`src/rtl/npc_stage_ctrl.sv`:
```
// Multi-cycle instruction sequencer for the NPC core: steps the PC through
// FETCH/EXEC/MEM/COMMIT with req/ack handshakes, raises traps, counts retirements.
module npc_stage_ctrl #(
    parameter int unsigned             XLEN     = 32,
    parameter logic [XLEN-1:0]         RESET_PC = XLEN'(32'h8000_0000),
    parameter int unsigned             TIMEOUT  = 255,
    parameter int unsigned             CNT_W    = 64
) (
    input  logic             clk,
    input  logic             rst,
    output logic [XLEN-1:0]  pc,
    output logic             ifu_req,
    input  logic             ifu_ack,
    input  logic [31:0]      ifu_inst,
    output logic [31:0]      inst,
    input  logic             dec_mem_op,
    input  logic             dec_halt,
    input  logic             jump_en,
    input  logic [XLEN-1:0]  jump_pc,
    output logic             lsu_req,
    input  logic             lsu_ack,
    input  logic             lsu_err,
    output logic             commit,
    output logic             trap_en,
    output logic [3:0]       trap_cause,
    output logic [XLEN-1:0]  trap_epc,
    input  logic [XLEN-1:0]  trap_vec,
    output logic             halted,
    output logic [CNT_W-1:0] retire_cnt
);

    localparam logic [2:0] S_IDLE   = 3'd0;
    localparam logic [2:0] S_FETCH  = 3'd1;
    localparam logic [2:0] S_EXEC   = 3'd2;
    localparam logic [2:0] S_MEM    = 3'd3;
    localparam logic [2:0] S_COMMIT = 3'd4;
    localparam logic [2:0] S_TRAP   = 3'd5;
    localparam logic [2:0] S_HALT   = 3'd6;

    localparam int unsigned WAIT_W = (TIMEOUT < 2) ? 1 : $clog2(TIMEOUT + 1);

    localparam logic [3:0] CAUSE_MISALIGN = 4'd0;
    localparam logic [3:0] CAUSE_FETCH    = 4'd1;
    localparam logic [3:0] CAUSE_MEM      = 4'd5;

    logic [2:0]        state;
    logic [2:0]        state_nx;
    logic [3:0]        cause_nx;
    logic [WAIT_W-1:0] wait_cnt;
    logic              timed_out;
    logic [XLEN-1:0]   npc;

    // The last waiting cycle is the one where wait_cnt reaches TIMEOUT-1;
    // an ack arriving in that same cycle still takes priority.
    assign timed_out = (wait_cnt == WAIT_W'(TIMEOUT - 1));

    always_comb begin
        state_nx = state;
        cause_nx = '0;
        case (state)
            S_IDLE:   state_nx = S_FETCH;
            S_FETCH: begin
                if (ifu_ack) begin
                    state_nx = S_EXEC;
                end else if (timed_out) begin
                    state_nx = S_TRAP;
                    cause_nx = CAUSE_FETCH;
                end
            end
            S_EXEC: begin
                if (dec_halt) begin
                    state_nx = S_HALT;
                end else if (jump_en && (jump_pc[1:0] != 2'b00)) begin
                    state_nx = S_TRAP;
                    cause_nx = CAUSE_MISALIGN;
                end else if (dec_mem_op) begin
                    state_nx = S_MEM;
                end else begin
                    state_nx = S_COMMIT;
                end
            end
            S_MEM: begin
                if (lsu_ack) begin
                    if (lsu_err) begin
                        state_nx = S_TRAP;
                        cause_nx = CAUSE_MEM;
                    end else begin
                        state_nx = S_COMMIT;
                    end
                end else if (timed_out) begin
                    state_nx = S_TRAP;
                    cause_nx = CAUSE_MEM;
                end
            end
            S_COMMIT: state_nx = S_FETCH;
            S_TRAP:   state_nx = S_FETCH;
            S_HALT:   state_nx = S_HALT;
            default:  state_nx = S_IDLE;
        endcase
    end

    always_ff @(posedge clk) begin
        if (rst) begin
            state      <= S_IDLE;
            pc         <= RESET_PC;
            npc        <= RESET_PC;
            inst       <= '0;
            retire_cnt <= '0;
            trap_cause <= '0;
            trap_epc   <= '0;
            wait_cnt   <= '0;
        end else begin
            state <= state_nx;

            if ((state_nx == state) && ((state == S_FETCH) || (state == S_MEM)))
                wait_cnt <= wait_cnt + 1'b1;
            else
                wait_cnt <= '0;

            if ((state == S_FETCH) && ifu_ack)
                inst <= ifu_inst;

            if (state == S_EXEC)
                npc <= jump_en ? jump_pc : pc + XLEN'(4);

            // Cause/epc are captured on entry so they are valid alongside trap_en.
            if ((state_nx == S_TRAP) && (state != S_TRAP)) begin
                trap_cause <= cause_nx;
                trap_epc   <= pc;
            end

            if (state == S_COMMIT) begin
                pc         <= npc;
                retire_cnt <= retire_cnt + 1'b1;
            end else if (state == S_TRAP) begin
                pc <= trap_vec;
            end
        end
    end

    assign ifu_req = (state == S_FETCH);
    assign lsu_req = (state == S_MEM);
    assign commit  = (state == S_COMMIT);
    assign trap_en = (state == S_TRAP);
    assign halted  = (state == S_HALT);

endmodule

```
`config.mk`:
```
export PLATFORM = ihp-sg13g2
export DESIGN_NAME = npc_stage_ctrl
export DESIGN_NICKNAME = d
export VERILOG_FILES = /design/src/rtl/npc_stage_ctrl.sv
export SDC_FILE = /design/constraint.sdc
export NUM_CORES = 1
export LEC_CHECK = 0
export BUFFER_PORTS_ARGS = -buffer_cell sg13g2_buf_4
export CORE_AREA = 35 35 225 228
export DETAILED_ROUTE_END_ITERATION = 8
export DIE_AREA = 0 0 260 263
export GPL_ROUTABILITY_DRIVEN = 0
export PLACE_DENSITY = 0.89
export RECOVER_POWER = 100
export SLEW_MARGIN = 20
export SYNTH_ARGS = -nofsm -noshare
export SYNTH_HDL_FRONTEND = slang
export SYNTH_SLANG_ARGS = --single-unit
```
`constraint.sdc`:
```
create_clock -name clk -period 1.7 [get_ports clk]
set_clock_uncertainty 0.1 [all_clocks]
set_input_delay 0.425 -clock clk [delete_from_list [all_inputs] [get_ports clk]]
set_output_delay 0.425 -clock clk [all_outputs]
set_load 0.005 [all_outputs]
```
======== After elaboration in Yosys (flattened, before gate mapping) ========
Cells that the tools add are included.
word-level totals
  register bits ........................... 207
  memories kept ........................... 0
  latch bits .............................. 0
  output and inout bits ................... 169
  input bits .............................. 104
  logic and storage cells ................. 49
  bits in read-only memories .............. 0
  bits in writable memories ............... 0
cells by class
  bitwise operators ....................... 1
  multiply operators ...................... 0
  add/subtract/negate cells ............... 3
  shift operators ......................... 0
  order comparisons ....................... 0
  multiplexer cells ....................... 17
  reduce and logical (&&, ||, !) cells .... 10
  equality and inequality tests ........... 10
  divide/modulo/power cells ............... 0
operators with widths
  kind                     number
  $mux W32                 3
  $add A64 B1 Y64 const B  1
  $add A32 B3 Y32 const B  1
  $mux W3                  8
  $pmux W3 S5              1
  $eq A3 B3 Y1 const B     4
  $add A8 B1 Y8 const B    1
  $eq A8 B8 Y1 const B     1
  $pmux W4 S2              1
  $eq A3 B2 Y1 const B     2
  $logic_and A1 B1 Y1      4
  $mux W4                  1
  $reduce_bool A2 Y1       2
  $eq A3 B1 Y1 const B     1
  $eq A3 B3 Y1             1
  $logic_not A3 Y1         1
  $mux W1                  3
  $ne A3 B3 Y1 const B     1
  $reduce_or A3 Y1         1
  $reduce_or A2 Y1         1
  $logic_or A1 B1 Y1       1
  $not A1 Y1               1

======== Longest topological paths before layout ========
Gate-level depths: netlist of run 1.
  depth in word-level cells ............... 9
  gate-level depth with buffers ........... 9

======== Worst setup path before layout of run 1 ========
No wires, ideal clock.
  path kind ............................... reg-to-reg
  from .................................... reg wait_cnt[2]
  to ...................................... reg trap_epc[10]
  setup time .............................. 0.122 ns
  path slack .............................. 0.090 ns
  stages on the path, launching flop included .. 10
  data required time ...................... 1.478 ns
  arrival ................................. 1.388 ns
  cell sequence ........................... dfrbpq_1 > and4_1 > buf_1 > and4_1 > nor2b_1 > a221oi_1 > buf_1 > nor2_2 > buf_2 > mux2_1
between the ends
  longest elaborated chain between the ends .. 6
ends and longest elaborated chain
  element                     line    text
  start: declaration          49      logic [WAIT_W-1:0] wait_cnt;
  start signal: assignment    116     wait_cnt <= wait_cnt + 1'b1;
  $eq A8 B8 Y1 *              55      assign timed_out = (wait_cnt == WAIT_W'(TIMEOUT - 1));
  $mux W3 *                   65, 90
  $mux W3 (on tied branches)  63, 83
  $pmux W3 S5 *               60      case (state)
  $eq A3 B3 Y1 *              127     if ((state_nx == S_TRAP) && (state != S_TRAP)) begin
  $logic_and A1 B1 Y1 *       127
  end signal: assignment      129     trap_epc <= pc;
  end: declaration            26      output logic [XLEN-1:0] trap_epc,
Every way passes the cells marked *; elsewhere a longest branch is shown, timed or not.
A chain may end at the register's enable or synchronous reset.

======== Worst setup path in the final report of run 1 ========
  from .................................... reg state[0]
  to ...................................... out commit
between the ends
  longest elaborated chain between the ends .. 1
ends and longest elaborated chain
  element                   line  text
  start: declaration        46    logic [2:0] state;
  start signal: assignment  113   state <= state_nx;
  $eq A3 B3 Y1              143   assign commit = (state == S_COMMIT);
  end: declaration          23    output logic commit,
No other way between the ends.

==> qor.yml, run 1 <==
dieHeight_um: 263
htree_levels: 2
core_um2: 35800
switchingPower_mw: 1.89
avgViaCountPerCell: 5.61
cts_hold_buf: 0
finalCriticalPeriod_ns: 1.66
die-area_um2: 68400
first_pass_iters: 4
syn2layout_area_growth_pct: 38.8
antenna_found_initial: 0
yosysSeqAreaShare: 0.512
final_net_count: 1886
layout-drive-gt1-share: 0.167
drv_cap: 0
ir_worst_vdd_uv: 7880
vias: 10006
power.share.clock: 0.349
grt.busiest_layer: "Metal2"
synth_top_area_frac: 0.512
metal3_usage: 0.150
crit_chain: "buf_2, buf_1, nor2_1, buf_4"
cts_buffers: 31
final_util: 0.760
crit_arrival_ns: 1.13
metal4_usage: 0.00405
syn_avg_cell_area_um2: 16.6
start_kind: "flop"
use_metal2: 0.247
placed_area_um2: 25600
seqPwrFrac: 0.579
path_max_fanout: 8
netlist_instances: 1183
fp-row-count: 50
drt-total-wl_um: 53000
syn-cell-area_um2: 19600
yosysTopAreaCell: "dfrbpq_1"
status: "complete, no violations"
drtIter0Drc: 667
min_delay_path_depth: 3
setup_tns_ns: 0
nFillCells: 1469
p_comb_frac: 0.072
p_sw_frac: 0.163
antenna_cells: 0
worst-setup-path-type: "reg2out"
grt-ovfl-total: 0
first_global_vias: 10113
p_int_mw: 9.72
placement.io_buffers: 270
io_pins: 273
critPathSlowestCell: "nor2_1"
grt_max_degree: 9
rsz0062_at_grt: "yes"
cts_root_buf: "buf_8"
power.density_nw_per_um2: 426
drc: 0
tightest_slew_ns: 0.273
required_ns: 1.17
slew_headroom: 0.891
crit_path_max_incr_delay_ns: 0.20
fanout_violations: 0
initial_core_util: 0.548
multiInputGateArea_um2: 8690
register_area_um2: 10000
synthTopCellsByArea: "dfrbpq_1 (51%), mux2_1 (6.4%), nand2_1 (5.3%), nor2_1 (5.2%), a21oi_1 (3.7%)"
cp-end-kind: "output pin"
nWellTaps: 0
worstSkewPairLatency_ns: 0.30
post_drt_wl_per_cell_um: 29.7
setup_ws_ns: 0.0447
die_x_um: 260
clkSinkCount: 205
final_max_slew_viol_count: 0
min_path_type: "in2reg"
cts_tree: "done"
hold_viol_final: 0
antenna_left: 0
power.leakage_nw: 744
rr_worst_depth: 8
finalCritPeriodShare: 0.974
hpwlAfterDp_um: 42800
setup_viol_count_final: 0
clk_path_buf_depth: 3
grt_pass1_wl_um: 77300
path_clk_slew_ns: 0.03
fin_area_um2: 27200
ys_ff_latch: 205
post-place-ws_ns: -0.0837
grtUsageTotal: 0.0978
synthDistinctLibCells: 34
fmax_mhz: 604
synth_warnings: 1
worst max-delay path, delay by kind of cell (launching register included):
kind          cells  cell delay [ns]
flops             1             0.17
simple gates      1             0.20
buf+inv           3             0.46
repair_timing:
item | in CTS | in global routing
cloned | 0 | 0
pin swaps | 3 | 42
endpoints found under the setup margin | 44 | 110
resized for setup | 2 | 23
setup buffers | 2 | 21
per-stage QoR:
step                      instances  power, mW  hold slack, ns
after floorplan                1388       7.19           0.173
after CTS                      1763       11.6           0.172
after global routing           1783       11.9           0.162
final                          1783       11.6           0.193
after global placement         1727       7.57           0.185
after detailed placement       1727       7.60           0.192
layout by cell type (no fill, tap or decap), types with 35 or more instances in the layout:
cell type and n:
nor3_1 45, nand3_1 48, nor2b_1 69, o21ai_1 35, nand2_1 143, mux2_1 69, nor2_1 141, buf_4 214
buf_1 166, tiehi 205, a21oi_1 80, xnor2_1 43, dfrbpq_1 205, dlygate4sd2_1 49
layer usage:
| layer | share of wire | up-vias | routed length, um |
|---|---|---|---|
| Metal5 | 0 | - | 0 |
| Metal4 | 0.037 | 0 | 1940 |
| Metal3 | 0.43 | 255 | 22800 |
| Metal2 | 0.53 | 4634 | 28300 |
| Metal1 | - | 5117 | - |
final timing paths:
kind	start	end	slack (ns)
max	state[0]	commit	0.04
min	ifu_inst[17]	inst[17]	0.19
max reg2reg	retire_cnt[39]	retire_cnt[53]	0.05
min reg2reg	inst[6]	inst[6]	0.19
synth_stat cells (all sizes together):
cell type	count
a21o	17
a21oi	81
a221oi	8
a22oi	2
and2	11
and3	13
and4	10
buf	104
dfrbpq	205
inv	22
mux2	69
nand2	143
nand2b	11
nand3	48
nand3b	9
nand4	29
nor2	142
nor2b	71
nor3	48
nor4	7
o21ai	35
or2	5
or3	14
or4	1
tiehi	1
tielo	1
xnor2	43
xor2	33
power groups by stage:
stage / clock [mW] / combinational (mW) / sequential (mW)
3_3_place_gp: 0 / 0.799 / 6.77
3_5_place_dp: 0 / 0.819 / 6.78
6_report: 4.05 / 0.841 / 6.72
4_1_cts: 4.07 / 0.831 / 6.72
2_1_floorplan: 0 / 0.428 / 6.76
5_1_grt: 4.24 / 0.915 / 6.73
cells by family (layout without fill, tap and decap cells):
family,after synthesis,after routing,synth area share
other,2,207,0.000740
xor gates and xnor gates,76,76,0.0562
muxes,69,69,0.0638
buffers and inverters,126,521,0.0473
and+or+nand+nor,562,562,0.249
DFF,205,205,0.512
AOI/OAI and AO/OA,143,143,0.0716
area by class of cell:
| class | instances | share of cell area |
|---|---|---|
| flip-flops and latches | 205 | 0.369 |
| multi-input cells | 850 | 0.319 |
| repair buffers | 465 | 0.201 |
| tie cells | 207 | 0.0551 |
| clock buffers | 34 | 0.0518 |
| inverters | 22 | 0.00439 |
state kept, by name (all words and copies together), names as in the netlist:
register,flops
inst,32
wait_cnt,8
retire_cnt,64
pc,32
state,3
trap_epc,32
npc,32
trap_cause,2
No activity file was read; power rests on OpenSTA's default activity.
==> run 2: changes to the inputs <==
BUFFER_PORTS_ARGS = -buffer_cell sg13g2_buf_2   (was -buffer_cell sg13g2_buf_4)
CORE_AREA = 18 18 218 221   (was 35 35 225 228)
DIE_AREA = 0 0 236 239   (was 0 0 260 263)
PLACE_DENSITY = 0.85   (was 0.89)
clock period = 1.35 ns   (was 1.7 ns; I/O delays follow)
==> qor.yml, run 2 (synthesized netlist as in run 1, its figures left out) <==
required_ns: 1.42  # was 1.17 ns
top_register: "retire_cnt"  # unchanged
crit_arrival_ns: 1.71  # was 1.13 ns
slew_headroom: 0.898  # was 0.891
metal3WireLength_um: 19900  # was 22800 um
cts_tree: "done"  # unchanged
cts_root_buf: "buf_8"  # unchanged
placement.io_buffers: 270  # unchanged
critPathSlowestCell: "nor4_2"  # was nor2_1
timing.rr.start: "state[0]"  # was retire_cnt[39]
grtUsageTotal: 0.110  # was 0.0978
crit_path_max_incr_delay_ns: 0.21  # was 0.20 ns
fin_cells: 1930  # was 1783
status: "complete, but fails checks"  # was complete, no violations
top_layer_used: "Metal5"  # was Metal4
cp_top_family: "simple AND/OR/NAND/NOR gates"  # was buffers and inverters
setup_ws_ns: -0.292  # was 0.0447 ns
fmax_mhz: 609
antenna_cells: 0  # unchanged
layout-drive-gt1-share: 0.165  # was 0.167
dr_wl_metal4_um: 2410  # was 1940 um
syn2layout_area_growth_pct: 40.3  # was 38.8%
hold_viol_final: 0  # unchanged
hold_slack_ns: 0.107  # was 0.193 ns
seqPwrFrac: 0.576  # was 0.579
path_buf_inv: 2  # was 3
largest_register_ff_count: 64  # unchanged
p_sw_frac: 0.164  # was 0.163
clkSinkCount: 205  # unchanged
min_path_type: "in2reg"  # unchanged
die_x_um: 236  # was 260 um
worstSkewPairLatency_ns: 0.30  # about the same
final_max_slew_viol_count: 0  # unchanged
path_clk_slew_ns: 0.03  # about the same
p_comb_frac: 0.076  # was 0.072
final_net_count: 2033  # was 1886
io_pins: 273  # unchanged
dp.cells: 1847  # was 1727
drtIter0Drc: 667  # unchanged
post_drt_wl_per_cell_um: 25.5  # was 29.7 um
core_um2: 40000  # was 35800 um2
nWellTaps: 0  # unchanged
finalCriticalPeriod_ns: 1.64
crit_chain: "nand3b_1, nor4_2, nand3_1, buf_2, nor4_2, buf_2, nand3_1, a21oi_2"  # was buf_2, buf_1, nor2_1, buf_4
htree_levels: 2  # unchanged
antenna_found_initial: 0  # unchanged
cp.depth: 8  # was 4
multiInputGateArea_um2: 8900  # was 8690 um2
fp-row-count: 53  # was 50
clk_path_buf_depth: 3  # unchanged
rrSetupSlack_ns: -0.29  # was 0.05 ns
power.share.clock: 0.348  # was 0.349
post-place-ws_ns: -0.341  # was -0.0837 ns
initial_core_util: 0.491  # was 0.548
p_total_mw: 14.7  # was 11.6 mW
setup.worst_path.end: "retire_cnt[52]"  # was commit
tightest_slew_ns: 0.256  # was 0.273 ns
avgViaCountPerCell: 5.46  # was 5.61
antenna_left: 0  # unchanged
grt_pass1_wl_um: 73800  # was 77300 um
finalCritPeriodShare: 1.22
start_kind: "flop"  # unchanged
hpwlAfterDp_um: 38500  # was 42800 um
die-area_um2: 56400  # was 68400 um2
cts_buffers: 31  # unchanged
rr_endpoint: "retire_cnt[52]"  # was retire_cnt[53]
wl_metal2_um: 26900  # was 28300 um
fanout_violations: 0  # unchanged
grt-ovfl-total: 0  # unchanged
first_pass_iters: 4  # unchanged
switchingPower_mw: 2.40  # was 1.89 mW
dieHeight_um: 239  # was 263 um
cp-end-kind: "flop"  # was output pin
rr_worst_depth: 8  # unchanged
vias: 10547  # was 10006
path_max_fanout: 6  # was 8
drt-total-wl_um: 49300  # was 53000 um
violations: "negative setup slack"
rsz0062_at_grt: "yes"  # unchanged
grt_max_degree: 9  # unchanged
register_area_um2: 10100  # was 10000 um2
ir_worst_vdd_uv: 9890  # was 7880 uV
drc: 0  # unchanged
setup_viol_count_final: 158  # was 0
power.leakage_nw: 957  # was 744 nW
cts_hold_buf: 0  # unchanged
cp-startpoint: "state[0]"  # unchanged
p_int_mw: 12.3  # was 9.72 mW
final_util: 0.688  # was 0.760
final_common_cell: "buf_1"  # was buf_4
drv_cap: 0  # unchanged
power.density_nw_per_um2: 533  # was 426 nW/um2
first_global_vias: 10535  # was 10113
layout_common_cells: "buf_1 (394), tiehi (205), dfrbpq_1 (196), buf_2 (167), nand2_1 (132)"  # was buf_4 (214), dfrbpq_1 (205), tiehi (205), buf_1 (166), nand2_1 (143)
worst-setup-path-type: "reg2reg"  # was reg2out
nFillCells: 1909  # was 1469
run 2: final cells by class:
cell class                 instances  area share
sequential                       205       0.365
multi-input combinational        850       0.323
timing repair buffer             612       0.201
tie                              207      0.0546
clock buffer                      34      0.0513
inverter                          22     0.00441
run 2: power by group through the flow:
stage / logic (mW) / clock network, mW / registers [mW]
final: 1.12 / 5.10 / 8.45
after detailed placement: 1.02 / 0 / 8.52
after CTS: 1.08 / 5.14 / 8.45
after floorplan: 0.558 / 0 / 8.52
after global routing: 1.21 / 5.37 / 8.46
after global placement: 0.994 / 0 / 8.51
run 2: stage by stage:
step | instance area [um2] | TNS [ns]
after floorplan | 21300 | -9.49
after global placement | 25400 | -22.95
after detailed placement | 25400 | -27.90
after CTS | 27400 | -13.39
after global routing | 27500 | -44.20
final | 27500 | -26.99
run 2: worst min-delay path by stage:
stage / start / endpoint / slack (ns) / cells past startpoint
after detailed placement: inst[8] / inst[8] / 0.19 / 2
after CTS: ifu_inst[5] / inst[5] / 0.08 / 3
after global routing: ifu_inst[4] / inst[4] / 0.07 / 3
after floorplan: npc[10] / npc[10] / 0.17 / 2
after global placement: inst[16] / inst[16] / 0.18 / 2
final: ifu_inst[4] / inst[4] / 0.11 / 3
run 2: worst register-to-register path, delay by kind of cell, from the launching register on:
family / cells / stage delay [ns]
compound gates: 1 / 0.09
buf+inv: 2 / 0.31
flops: 1 / 0.17
simple gates: 5 / 0.85
run 2: timing repair:
action | in CTS | in global routing
gates resized for setup | 60 | 77
setup buffers | 32 | 29
setup endpoints to repair | 172 | 171
pin swaps | 58 | 57
run 2: metal layers:
metal   track usage  vias up
Metal3        0.161      363
Metal5            0        -
Metal4      0.00703        5
Metal1            -     5409
Metal2        0.284     4770
